$ cat src/rtl/countdown_control.sv
// countdown_control: BCD hh:mm:ss countdown timer driven by a 1 Hz tick enable.
//
// Optional feature: define COUNTDOWN_WARN_EN to build the low-time warning
// (warn high while busy and remaining <= 00:00:10); otherwise warn is tied low.
//
// Ports:
//   clkout    in   system clock, rising edge
//   rst       in   asynchronous active-low reset
//   start     in   one-cycle request to load duration and begin counting
//   duration  in   24-bit packed BCD hh:mm:ss
//   pause     in   level; holds the count while running
//   abort     in   one-cycle cancel, returns to idle
//   tick      in   one-cycle 1 Hz enable
//   remaining out  current BCD time left
//   busy      out  high while running or paused
//   done      out  one-cycle pulse on natural expiry
//   err       out  one-cycle pulse when start carries an invalid duration
//   warn      out  low-time warning
module countdown_control #(
    parameter logic [7:0] HOUR_MAX = 8'h99
) (
    input  logic        clkout,
    input  logic        rst,
    input  logic        start,
    input  logic [23:0] duration,
    input  logic        pause,
    input  logic        abort,
    input  logic        tick,
    output logic [23:0] remaining,
    output logic        busy,
    output logic        done,
    output logic        err,
    output logic        warn
);

    localparam int unsigned TW = 24;

    typedef enum logic [1:0] {
        S_IDLE  = 2'd0,
        S_RUN   = 2'd1,
        S_PAUSE = 2'd2,
        S_DONE  = 2'd3
    } state_t;

    state_t        state, state_nxt;
    logic [TW-1:0] remaining_nxt;
    logic          busy_nxt, done_nxt, err_nxt;

    // Legal BCD duration: decimal digits, mm/ss up to 59, hours up to HOUR_MAX.
    function automatic logic dur_valid(input logic [TW-1:0] d);
        logic ok;
        ok = 1'b1;
        if (d[3:0]   > 4'd9) ok = 1'b0;
        if (d[7:4]   > 4'd9) ok = 1'b0;
        if (d[11:8]  > 4'd9) ok = 1'b0;
        if (d[15:12] > 4'd9) ok = 1'b0;
        if (d[19:16] > 4'd9) ok = 1'b0;
        if (d[23:20] > 4'd9) ok = 1'b0;
        if (d[7:0]   > 8'h59) ok = 1'b0;
        if (d[15:8]  > 8'h59) ok = 1'b0;
        if (d[23:16] > HOUR_MAX) ok = 1'b0;
        return ok;
    endfunction

    // Subtract one second from a nonzero BCD hh:mm:ss, borrowing digit by digit.
    function automatic logic [TW-1:0] bcd_dec(input logic [TW-1:0] t);
        logic [3:0] su, st, mu, mt, hu, ht;
        logic       borrow;
        {ht, hu, mt, mu, st, su} = t;
        borrow = 1'b1;
        if (su != 4'd0) begin su = su - 4'd1; borrow = 1'b0; end
        else su = 4'd9;
        if (borrow) begin
            if (st != 4'd0) begin st = st - 4'd1; borrow = 1'b0; end
            else st = 4'd5;
        end
        if (borrow) begin
            if (mu != 4'd0) begin mu = mu - 4'd1; borrow = 1'b0; end
            else mu = 4'd9;
        end
        if (borrow) begin
            if (mt != 4'd0) begin mt = mt - 4'd1; borrow = 1'b0; end
            else mt = 4'd5;
        end
        if (borrow) begin
            if (hu != 4'd0) begin hu = hu - 4'd1; borrow = 1'b0; end
            else hu = 4'd9;
        end
        if (borrow) ht = ht - 4'd1;
        return {ht, hu, mt, mu, st, su};
    endfunction

    // State and output registers
    always_ff @(posedge clkout or negedge rst) begin
        if (!rst) begin
            state     <= S_IDLE;
            remaining <= '0;
            busy      <= 1'b0;
            done      <= 1'b0;
            err       <= 1'b0;
        end else begin
            state     <= state_nxt;
            remaining <= remaining_nxt;
            busy      <= busy_nxt;
            done      <= done_nxt;
            err       <= err_nxt;
        end
    end

    // Next state and next register values; abort overrides everything
    always_comb begin
        state_nxt     = state;
        remaining_nxt = remaining;
        done_nxt      = 1'b0;
        err_nxt       = 1'b0;
        if (abort) begin
            state_nxt     = S_IDLE;
            remaining_nxt = '0;
        end else begin
            case (state)
                S_IDLE, S_DONE: begin
                    if (start) begin
                        if (!dur_valid(duration)) begin
                            err_nxt = 1'b1;
                        end else if (duration == '0) begin
                            remaining_nxt = '0;
                            done_nxt      = 1'b1;
                            state_nxt     = S_DONE;
                        end else begin
                            remaining_nxt = duration;
                            state_nxt     = S_RUN;
                        end
                    end
                end
                S_RUN: begin
                    if (pause) begin
                        state_nxt = S_PAUSE;
                    end else if (tick) begin
                        if (remaining == TW'(1)) begin
                            remaining_nxt = '0;
                            done_nxt      = 1'b1;
                            state_nxt     = S_DONE;
                        end else begin
                            remaining_nxt = bcd_dec(remaining);
                        end
                    end
                end
                S_PAUSE: begin
                    if (!pause) state_nxt = S_RUN;
                end
                default: state_nxt = S_IDLE;
            endcase
        end
        busy_nxt = (state_nxt == S_RUN) || (state_nxt == S_PAUSE);
    end

`ifdef COUNTDOWN_WARN_EN
    logic warn_nxt;

    // BCD ordering matches numeric ordering, so a plain compare suffices
    always_comb begin
        warn_nxt = busy_nxt && (remaining_nxt <= TW'(16));
    end

    always_ff @(posedge clkout or negedge rst) begin
        if (!rst) warn <= 1'b0;
        else      warn <= warn_nxt;
    end
`else
    assign warn = 1'b0;
`endif

endmodule

$ cat config.mk
export PLATFORM = asap7
export DESIGN_NAME = countdown_control
export DESIGN_NICKNAME = d
export VERILOG_FILES = /design/src/rtl/countdown_control.sv
export SDC_FILE = /design/constraint.sdc
export NUM_CORES = 1
export LEC_CHECK = 0
export BUFFER_PORTS_ARGS = -buffer_cell BUFx2_ASAP7_75t_R
export CORE_ASPECT_RATIO = 1.1
export CORE_MARGIN = 3
export CORE_UTILIZATION = 45
export CORNER = BC
export CTS_CLUSTER_DIAMETER = 10
export DETAILED_ROUTE_END_ITERATION = 10
export PLACE_DENSITY = 0.77
export SKIP_CTS_REPAIR_TIMING = 1
export SLEW_MARGIN = 20
export SYNTH_ARGS = -nofsm -noshare
export SYNTH_HDL_FRONTEND = slang
export SYNTH_SLANG_ARGS = --single-unit
$ cat constraint.sdc
# times in ps, capacitances in fF
create_clock -name clkout -period 330 [get_ports clkout]
set_input_delay 33 -clock clkout [delete_from_list [all_inputs] [get_ports clkout]]
set_output_delay 33 -clock clkout [all_outputs]
set_load 5 [all_outputs]
-- Word-level counts from Yosys, hierarchy flattened
Cells that the tools add are included.
W data, S select, Z words.
- bits in registers: 29
- bits in latches: 0
- RAM bits: 0
- bits in read-only memories: 0
- logic and storage cells: 141
- memories: 0
- add/sub/neg operators: 6
- multipliers: 0
- div/mod/pow operators: 0
- order comparisons: 9
- equality and inequality tests: 15
- shifts and indexed selects: 0
- muxes and demuxes: 85
- bitwise gates (word level): 0
- reduce and logical (&&, ||, !) cells: 16
- operators by type and width (operator ; count):
    $mux W24 ; 7
    $mux W1 ; 57
    $pmux W24 S2 ; 1
    $mux W4 ; 10
    $reduce_and A6 Y1 ; 5
    $eq A24 B1 Y1 const B ; 1
    $gt A4 B4 Y1 const B ; 6
    $logic_not A24 Y1 ; 1
    $sub A4 B1 Y4 const B ; 6
    $ne A4 B4 Y1 const B ; 5
    $reduce_bool A4 Y1 ; 5
    $gt A8 B7 Y1 const B ; 2
    $mux W2 ; 8
    $ne A3 B3 Y1 const B ; 4
    $gt A8 B8 Y1 const B ; 1
    $eq A2 B2 Y1 const B ; 3
    $pmux W2 S3 ; 1
    $reduce_and A5 Y1 ; 1
    $eq A2 B1 Y1 const B ; 2
    $reduce_bool A3 Y1 ; 1
    $logic_not A2 Y1 ; 1
    $pmux W1 S2 ; 1
    $reduce_or A2 Y1 ; 1
    $logic_or A1 B1 Y1 ; 1

-- Logic depth before layout (Yosys ltp)
Gate-level depths: netlist (run 1).
- word-level depth: 37
- mapped depth: 9
- mapped depth without buffers: 6

-- Least setup slack after synthesis (run 1)
OpenSTA, ideal clock, no wires.
- kind: register to register
- start point: register state[0]
- end point: register remaining[20]
- data arrival time: 205.8 ps
- path slack: 109.1 ps
- stages on the path, launching flop included: 8
- path buffers: 2
- clock period less this slack: 220.9 ps
- path through: DFFASRHQNx1 -> INVx1 -> NAND2x1 -> BUFx2 -> BUFx2 -> AOI22x1 -> OR4x1 -> OAI21x1
- word-level cells in the longest chain between the ends: 4
- elaborated cells between the ends (all ways): 13
- RTL lines (item ; RTL line ; text):
    start, declared ; 45 ; state_t state, state_nxt;
    start signal, assigned ; 102 ; state <= state_nxt;
    $eq A2 B2 Y1 or $logic_not A2 Y1 (tied branches) ; 120 ; case (state)
    $reduce_or A2 Y1 ; 120 ;
    $ne A3 B3 Y1 (no line) (tied with other cells) ; n/a ;
    $reduce_and A6 Y1 (no line) or $mux W24 (tied branches) ; n/a ;
    end signal, assigned ; 103 ; remaining <= remaining_nxt;
    end, declared ; 29 ; output logic [23:0] remaining,
Several ways; a longest one is shown, not always the timed one.
A chain may end at the register's enable or synchronous reset.

-- Worst setup path after layout (run 1)
- start point: register state[1]
- end point: register remaining[6]
The elaborated chain is that of the path after synthesis.

==> impl_metrics.ini, run 1 <==
[setup_path]
crit_type = reg -> reg
crit_chain = INVx1 -> OR3x1 -> AO21x1 -> OA211x2 -> OAI21x1 -> AO32x1
crit_required_ps = 354
cp_max_fo = 11
cpPeakStageDelay_ps = 70
critPathLaunchType = register
ff2ff_setup_slack_ps = 70
cp_num_buf_inv = 1
crit_family = compound AO/OA/AOI/OAI gates
cp.arrival_ps = 284
end_kind = register
cp_slowest_cell = DFFASRHQNx1

[placed_design]
dp_cells = 394
dp_hpwl_um = 750.1
gp_congestion = 0.5474
portBuffers = 56
place_ws_ps = 74.52

[synthesis]
synth_warnings = 1
synth_seq_area_share = 0.3304
ys_top_cells_by_count = INVx1 (36), DFFASRHQNx1 (29), OA21x2 (23)
netlist_instances = 260
yosys.area.top_type = DFFASRHQNx1
syn_avg_cell_area_um2 = 0.1280
synthArstFlopShare = 1.000
netlist.area_leader.share = 0.3304
yosysMostFrequentCell = INVx1
ys.flop_type = DFFASRHQNx1
synth_area_leaders = DFFASRHQNx1 (33%), OA21x2 (7.1%), OAI21x1 (4.9%)
ys_types = 35
ys_seq_elements = 29
syn_area_um2 = 33.27

[global_routing]
grt_pass1_wl_um = 1398
grt_max_degree = 30
grt-ovfl-total = 0
grt_pass1_vias = 2651
grt_use_total = 0.05138

[route]
final_antenna_net_count = 0
wirelength_um = 921
firstDrtPassIters = 4
wl_per_cell_um = 2.291
avgViaCountPerCell = 7.082
drt_iter0_markers = 53
vias = 2847
drc = 0

[clocking]
cts-buffers-inserted = 5
insertion_delay_ps = 37
htree_num_levels = 2
cts_buffer_depth = 2
clock-root-buffer = BUFx2
clk_pin_slew_ps = 21
tritoncts = built
clock_sinks = 29

[run_status]
status = finished clean

[pwr]
peakVddDrop_mv = 2.864
leakagePower_nw = 19.02
power.density_nw_per_um2 = 12780

[timing]
hold_viol_final = 0
worst_slack_ps = 69.79
fin_crit_sh = 0.7885
max_freq_mhz = 3843
finalSetupViolCount = 0
worst_pin_slew_ps = 101.0
maxSlewViolCount = 0
layout_min_cycle_time_ps = 260.2
setup_tns_ps = 0
max_slew_margin = 0.6844
skew_ps = 3.431
rsz0062_at_grt = no

[layout]
nets = 367
drive_gt1_frac = 0.3432
post-route-util = 0.5673
antenna_cells = 0
fillerInstances = 414
area_growth_syn_to_layout_pct = 20.11
final_cells = 402

[floorplan]
coreArea_um2 = 70.45
die_width_um = 14.20
fp-row-count = 32
die_y_um = 15.02
initial_core_util = 0.4723
fp.dieArea_um2 = 213.2
ios = 58

[run]
max-cap-violations = 0

[min_path]
hp-class = in -> async
## layer usage
layer	track usage	wire, µm	share of wire	vias up
M1	-	-	-	1074
M2	0.09942	276	0.30	1497
M3	0.09716	412	0.45	241
M4	0.03470	179	0.19	35
M5	0.02136	53	0.058	0
M6	0	0	0	0
M7	0	0	0	-
## path summary, 6_finish.rpt
path / start / endpoint / depth (start not counted)
worst max-delay path: state[1]$_DFF_PN0_ / remaining[6]$_DFFE_PN0P_ / 6
worst min-delay path: rst / remaining[2]$_DFFE_PN0P_ / 1
worst max register to register: state[1]$_DFF_PN0_ / remaining[6]$_DFFE_PN0P_ / 6
worst min register to register: remaining[7]$_DFFE_PN0P_ / remaining[7]$_DFFE_PN0P_ / 1
max in group asynchronous: rst / state[1]$_DFF_PN0_ / 1
min in group clkout: pause / done$_DFF_PN0_ / 2
## cells by family after synthesis
group                  Yosys count  share of synthesized area
AO/OA/AOI/OAI                   94                     0.3273
AND/OR/NAND/NOR                 77                     0.2174
buffers and inverters           52                    0.09334
flip-flops                      29                     0.3304
XOR/XNOR                         6                    0.02892
other                            2                   0.002629
## metrics by stage
step / hold slack [ps] / instance area (µm²) / power, mW
CTS: 7.380 / 39.96 / 0.5132
floorplan: 16.10 / 34.50 / 0.3550
detailed placement: 40.83 / 39.06 / 0.4021
global placement: 40.91 / 39.06 / 0.4008
finish: 6.690 / 39.96 / 0.5109
global route: 6.645 / 39.96 / 0.5287
## cell type report
cell class	count	area, µm²	area share
clock buffers	8	0.9040	0.02262
repair buffers	57	4.170	0.1043
flip-flops and latches	29	10.99	0.2751
tie cells	30	1.312	0.03283
multi-input cells	177	19.09	0.4776
well taps	64	1.866	0.04670
inverters	37	1.633	0.04086
## sequential cells by signal (all words and copies together), names as in the netlist
| name | count |
|---|---|
| busy | 1 |
| state | 2 |
| done | 1 |
| err | 1 |
| remaining | 24 |
## placed cells by master (no fill, tap or decap), drive strengths merged
cell type   n
INV        37
AOI211      3
AND2        9
BUF        65
NOR2        8
AND3       10
AO21       14
OAI22       3
OR3        15
AOI21       5
AO211       1
NOR3        1
AO32       12
OAI21      14
XOR2        6
OR2         2
AO221       2
OA211       7
TIELO       1
OA21       23
TIEHI      29
AO22        5
OR4         8
NAND2       7
AND5        2
AOI22       5
DFFASRHQN  29
AND4       14
OR5         1
## power by group
part / switching [mW] / total [mW] / leakage [nW] / internal [mW]
logic: 0.134 / 0.236 / 15.1 / 0.102
clock network: 0.0468 / 0.112 / 0.718 / 0.0648
registers: 0.0342 / 0.163 / 3.19 / 0.129
total: 0.215 / 0.511 / 19.0 / 0.296
Power figures use the tool's default switching activity.
==> inputs of run 2 (changes only) <==
--- a/config.mk
+++ b/config.mk
@@ -12,7 +12,7 @@
 export CORNER = BC
 export CTS_CLUSTER_DIAMETER = 10
 export DETAILED_ROUTE_END_ITERATION = 10
-export PLACE_DENSITY = 0.77
+export PLACE_DENSITY = 0.8
 export SKIP_CTS_REPAIR_TIMING = 1
 export SLEW_MARGIN = 20
 export SYNTH_ARGS = -nofsm -noshare
==> constraint.sdc (replaced) <==
# times in ps, capacitances in fF
create_clock -name clkout -period 230 [get_ports clkout]
set_input_delay 23 -clock clkout [delete_from_list [all_inputs] [get_ports clkout]]
set_output_delay 23 -clock clkout [all_outputs]
set_load 5 [all_outputs]
==> impl_metrics.ini, run 2 (synthesis gave the netlist of run 1 again) <==
[route]
avgViaCountPerCell = 7.039
drc = 0
drt_iter0_markers = 77
wirelength_um = 954
final_antenna_net_count = 0
firstDrtPassIters = 4
highest_layer = M5
routed-wl-m4_um = 191
route.m3.wl_um = 444
m2_length_um = 274
vias = 3048
wl_per_cell_um = 2.203

[clocking]
htree_num_levels = 2
cts-buffers-inserted = 5
cts_buffer_depth = 2
clock_sinks = 29
clock-root-buffer = BUFx2
clk_pin_slew_ps = 20
insertion_delay_ps = 38
tritoncts = built

[layout]
regMostFlops = remaining
drive_gt1_frac = 0.3984
reg_top3 = remaining (24), state (2)
final_common_cell = BUFx2
nets = 398
layout_common_cells = BUFx2 (66), INVx1 (36), DFFASRHQNx1 (29), TIEHIx1 (29), BUFx3 (27)
largest_reg_flops = 24
area_growth_syn_to_layout_pct = 28.18
antenna_cells = 0

[floorplan]
coreArea_um2 = 70.45
initial_core_util = 0.4723
ios = 58
fp-row-count = 32
die_y_um = 15.02
fp.dieArea_um2 = 213.2
die_width_um = 14.20

[timing]
skew_ps = 3.348
finalSetupViolCount = 0
fin_crit_sh = 0.9722
rsz0062_at_grt = no
worst_pin_slew_ps = 94.32
hold_viol_final = 0
setup_tns_ps = 0
max_freq_mhz = 4472
maxSlewViolCount = 0
worst_slack_ps = 6.386
max_slew_margin = 0.7053
layout_min_cycle_time_ps = 223.6

[pwr]
clkPwrFrac = 0.212
peakVddDrop_mv = 3.569
internal-power_uw = 461.7
switching_share = 0.4090
power.density_nw_per_um2 = 18320
switching_power_uw = 319.5
leakagePower_nw = 21.69
combPwrFrac = 0.518
p_seq_frac = 0.270

[setup_path]
cp.arrival_ps = 247
crit_required_ps = 254
startpoint = state[0]$_DFF_PN0_
cp_max_fo = 9
end_kind = register
r2r-start = state[0]$_DFF_PN0_
critPathLaunchType = register
crit_type = reg -> reg

[placed_design]
gp_congestion = 0.5429
dp_hpwl_um = 799.2
portBuffers = 56
place_ws_ps = 12.60

[global_routing]
grt-ovfl-total = 0
grt_pass1_vias = 2760
grt_max_degree = 30
grt_use_total = 0.05314
grt_pass1_wl_um = 1444

[run]
max-cap-violations = 0

[min_path]
hp-class = in -> reg
min_from = abort

[run_status]
status = finished clean
## run 2: cell types whose count changed in the layout (fill, tap and decap cells not counted)
cell / change
BUFx3: +26
BUFx12: -1
BUFx2: +4
BUFx8: +2
## run 2: through the flow
| step | instances | hold WS, ps | cell area [µm²] | utilization | total power [mW] |
|---|---|---|---|---|---|
| after detailed placement | 420 | 35.87 | 41.33 | 0.5867 | 0.6186 |
| final | 433 | 5.788 | 42.65 | 0.6053 | 0.7812 |
| after floorplan | 288 | 6.097 | 34.50 | - | 0.5094 |
| after global routing | 433 | 5.043 | 42.65 | 0.6053 | 0.8068 |
| after CTS | 428 | -6.082 | 42.28 | 0.6002 | 0.7817 |
| after global placement | 420 | 35.81 | 41.33 | 0.5867 | 0.6164 |
## run 2: final cells by class
class / instances / area [µm²]
Fill cell: 391 / 27.80
Multi-Input combinational cell: 177 / 19.09
Sequential cell: 29 / 10.99
Timing Repair Buffer: 88 / 6.809
Tap cell: 64 / 1.866
Inverter: 37 / 1.633
Tie cell: 30 / 1.312
Clock buffer: 8 / 0.9477
## run 2: final timing paths
kind | endpoint | slack, ps | cells past startpoint
min in group asynchronous | state[0]$_DFF_PN0_ | 8 | 2
hold reg to reg | remaining[7]$_DFFE_PN0P_ | 40 | 1
setup / recovery | remaining[23]$_DFFE_PN0P_ | 6 | 6
hold / removal | state[1]$_DFF_PN0_ | 6 | 3
max in group asynchronous | remaining[18]$_DFFE_PN0P_ | 201 | 2
setup reg to reg | remaining[23]$_DFFE_PN0P_ | 6 | 6
## run 2: metal layers
metal  track usage  vias up
M7               0        -
M6               0        0
M5         0.01634        0
M4         0.03583       35
M3          0.1016      282
M2          0.1066     1595
M1               -     1136
## run 2: power by group through the flow
stage               registers, mW  clock network, mW  logic [mW]
finish                      0.211              0.165       0.405
global route                0.213              0.172       0.422
CTS                         0.211              0.166       0.404
detailed placement          0.215                  0       0.403
global placement            0.215                  0       0.402
floorplan                   0.223                  0       0.287
## run 2: critical path, cell delays in order (launching register included)
cell	delay, ps
DFFASRHQNx1	57
INVx1	31
AND4x1	33
NOR3x1	17
AO211x2	30
NOR2x1	18
AO32x1	21
==> inputs of run 3 (changes only) <==
--- a/config.mk
+++ b/config.mk
@@ -5,7 +5,7 @@
 export SDC_FILE = /design/constraint.sdc
 export NUM_CORES = 1
 export LEC_CHECK = 0
-export BUFFER_PORTS_ARGS = -buffer_cell BUFx2_ASAP7_75t_R
+export BUFFER_PORTS_ARGS = -buffer_cell BUFx3_ASAP7_75t_R
 export CORE_ASPECT_RATIO = 1.1
 export CORE_MARGIN = 3
 export CORE_UTILIZATION = 45
@@ -13,6 +13,7 @@
 export CTS_CLUSTER_DIAMETER = 10
 export DETAILED_ROUTE_END_ITERATION = 10
 export PLACE_DENSITY = 0.8
+export SETUP_SLACK_MARGIN = 40.0
 export SKIP_CTS_REPAIR_TIMING = 1
 export SLEW_MARGIN = 20
 export SYNTH_ARGS = -nofsm -noshare
==> impl_metrics.ini, run 3 (synthesis gave the netlist of run 1 again) <==
[run_status]
status = finished clean

[layout]
design_area_um2 = 46.64
regMostFlops = remaining
final_common_cell = BUFx3
drive_gt1_frac = 0.4608
antenna_cells = 0
reg_top3 = remaining (24), state (2)
largest_reg_flops = 24
layout_common_cells = BUFx3 (105), INVx1 (35), DFFASRHQNx1 (29), TIEHIx1 (29), OA21x2 (23)
area_growth_syn_to_layout_pct = 40.18
nets = 425

[placed_design]
place_ws_ps = 15.92
portBuffers = 56
gp_congestion = 0.5535
place_area_um2 = 41.74
dp_hpwl_um = 784

[route]
routed-wl-m4_um = 203
avgViaCountPerCell = 7.153
firstDrtPassIters = 4
wl_per_cell_um = 2.244
wirelength_um = 1030
drc = 0
vias = 3283
route.m3.wl_um = 478
drt_iter0_markers = 89
m2_length_um = 292
final_antenna_net_count = 0
highest_layer = M5

[timing]
finalSetupViolCount = 0
setup_tns_ps = 0
rsz0062_at_grt = yes
max_freq_mhz = 4765
skew_ps = 3.788
layout_min_cycle_time_ps = 209.9
max_slew_margin = 0.6984
fin_crit_sh = 0.9124
hold_viol_final = 0
worst_slack_ps = 20.14
maxSlewViolCount = 0
worst_pin_slew_ps = 96.50

[clocking]
insertion_delay_ps = 38
htree_num_levels = 2
cts-buffers-inserted = 5
clock_sinks = 29
cts_buffer_depth = 2
tritoncts = built
clock-root-buffer = BUFx2
clk_pin_slew_ps = 20

[setup_path]
crit_required_ps = 253
end_kind = register
cp.arrival_ps = 233
crit_type = reg -> reg
critPathLaunchType = register
cp_max_fo = 6
ff2ff_setup_slack_ps = 20
reg2regPathDepth = 6

[global_routing]
grt_pass1_wl_um = 1452
grt_max_degree = 30
grt_use_total = 0.05347
grt_pass1_vias = 2756
grt-ovfl-total = 0

[run]
max-cap-violations = 0

[floorplan]
fp.dieArea_um2 = 213.2
fp-row-count = 32
die_width_um = 14.20
ios = 58
coreArea_um2 = 70.45
die_y_um = 15.02
initial_core_util = 0.4723

[pwr]
peakVddDrop_mv = 3.304
leakagePower_nw = 26.48
power.density_nw_per_um2 = 17160

[min_path]
hp-class = in -> async
[run 3: changes by cell type in the layout (fill, tap and decap cells not counted), moves of 3 or more]
cell | previous run | this run
BUFx6f | 0 | 4
AND4x2 | 1 | 4
BUFx2 | 66 | 10
BUFx3 | 27 | 105
AND4x1 | 13 | 10
[run 3: cell type report]
type | instances | area (µm²)
clock buffers | 7 | 0.6124
well taps | 64 | 1.866
inverters | 37 | 1.662
flip-flops and latches | 29 | 10.99
repair buffers | 113 | 10.06
tie cells | 30 | 1.312
fillers | 376 | 23.81
multi-input cells | 179 | 20.14
[run 3: final timing paths]
kind / startpoint / end
worst max-delay path: state[0]$_DFF_PN0_ / remaining[20]$_DFFE_PN0P_
worst min-delay path: rst / remaining[13]$_DFFE_PN0P_
worst max register to register: state[0]$_DFF_PN0_ / remaining[20]$_DFFE_PN0P_
worst min register to register: remaining[7]$_DFFE_PN0P_ / remaining[7]$_DFFE_PN0P_
max in group asynchronous: rst / remaining[7]$_DFFE_PN0P_
min in group clkout: abort / state[1]$_DFF_PN0_
[run 3: critical path: stages, from the launching register on]
cell and delay [ps]:
DFFASRHQNx1 62, INVx3 17, AND4x1 30, NOR3x1 20
AO211x2 28, OR4x1 30, OAI21x1 7
[run 3: power breakdown]
group / internal [mW] / switching [mW] / total [mW]
sequential: 0.185 / 0.0269 / 0.212
clock: 0.0542 / 0.0658 / 0.120
combinational: 0.226 / 0.242 / 0.468
total: 0.465 / 0.335 / 0.800
[run 3: stage by stage]
step	std cells	utilization	hold slack, ps	power, mW
4_1_cts	420	0.6012	-8.698	0.7452
3_5_place_dp	413	0.5925	32.13	0.6288
5_1_grt	459	0.6620	1.746	0.8234
6_report	459	0.6620	1.841	0.8002
3_3_place_gp	413	0.5925	31.89	0.6268
2_1_floorplan	288	-	6.097	0.5126
[run 3: per-layer routing]
metal	track usage	vias up
M1	-	1194
M2	0.1078	1726
M5	0.02136	0
M6	0	0
M7	0	-
M3	0.09994	324
M4	0.03376	39
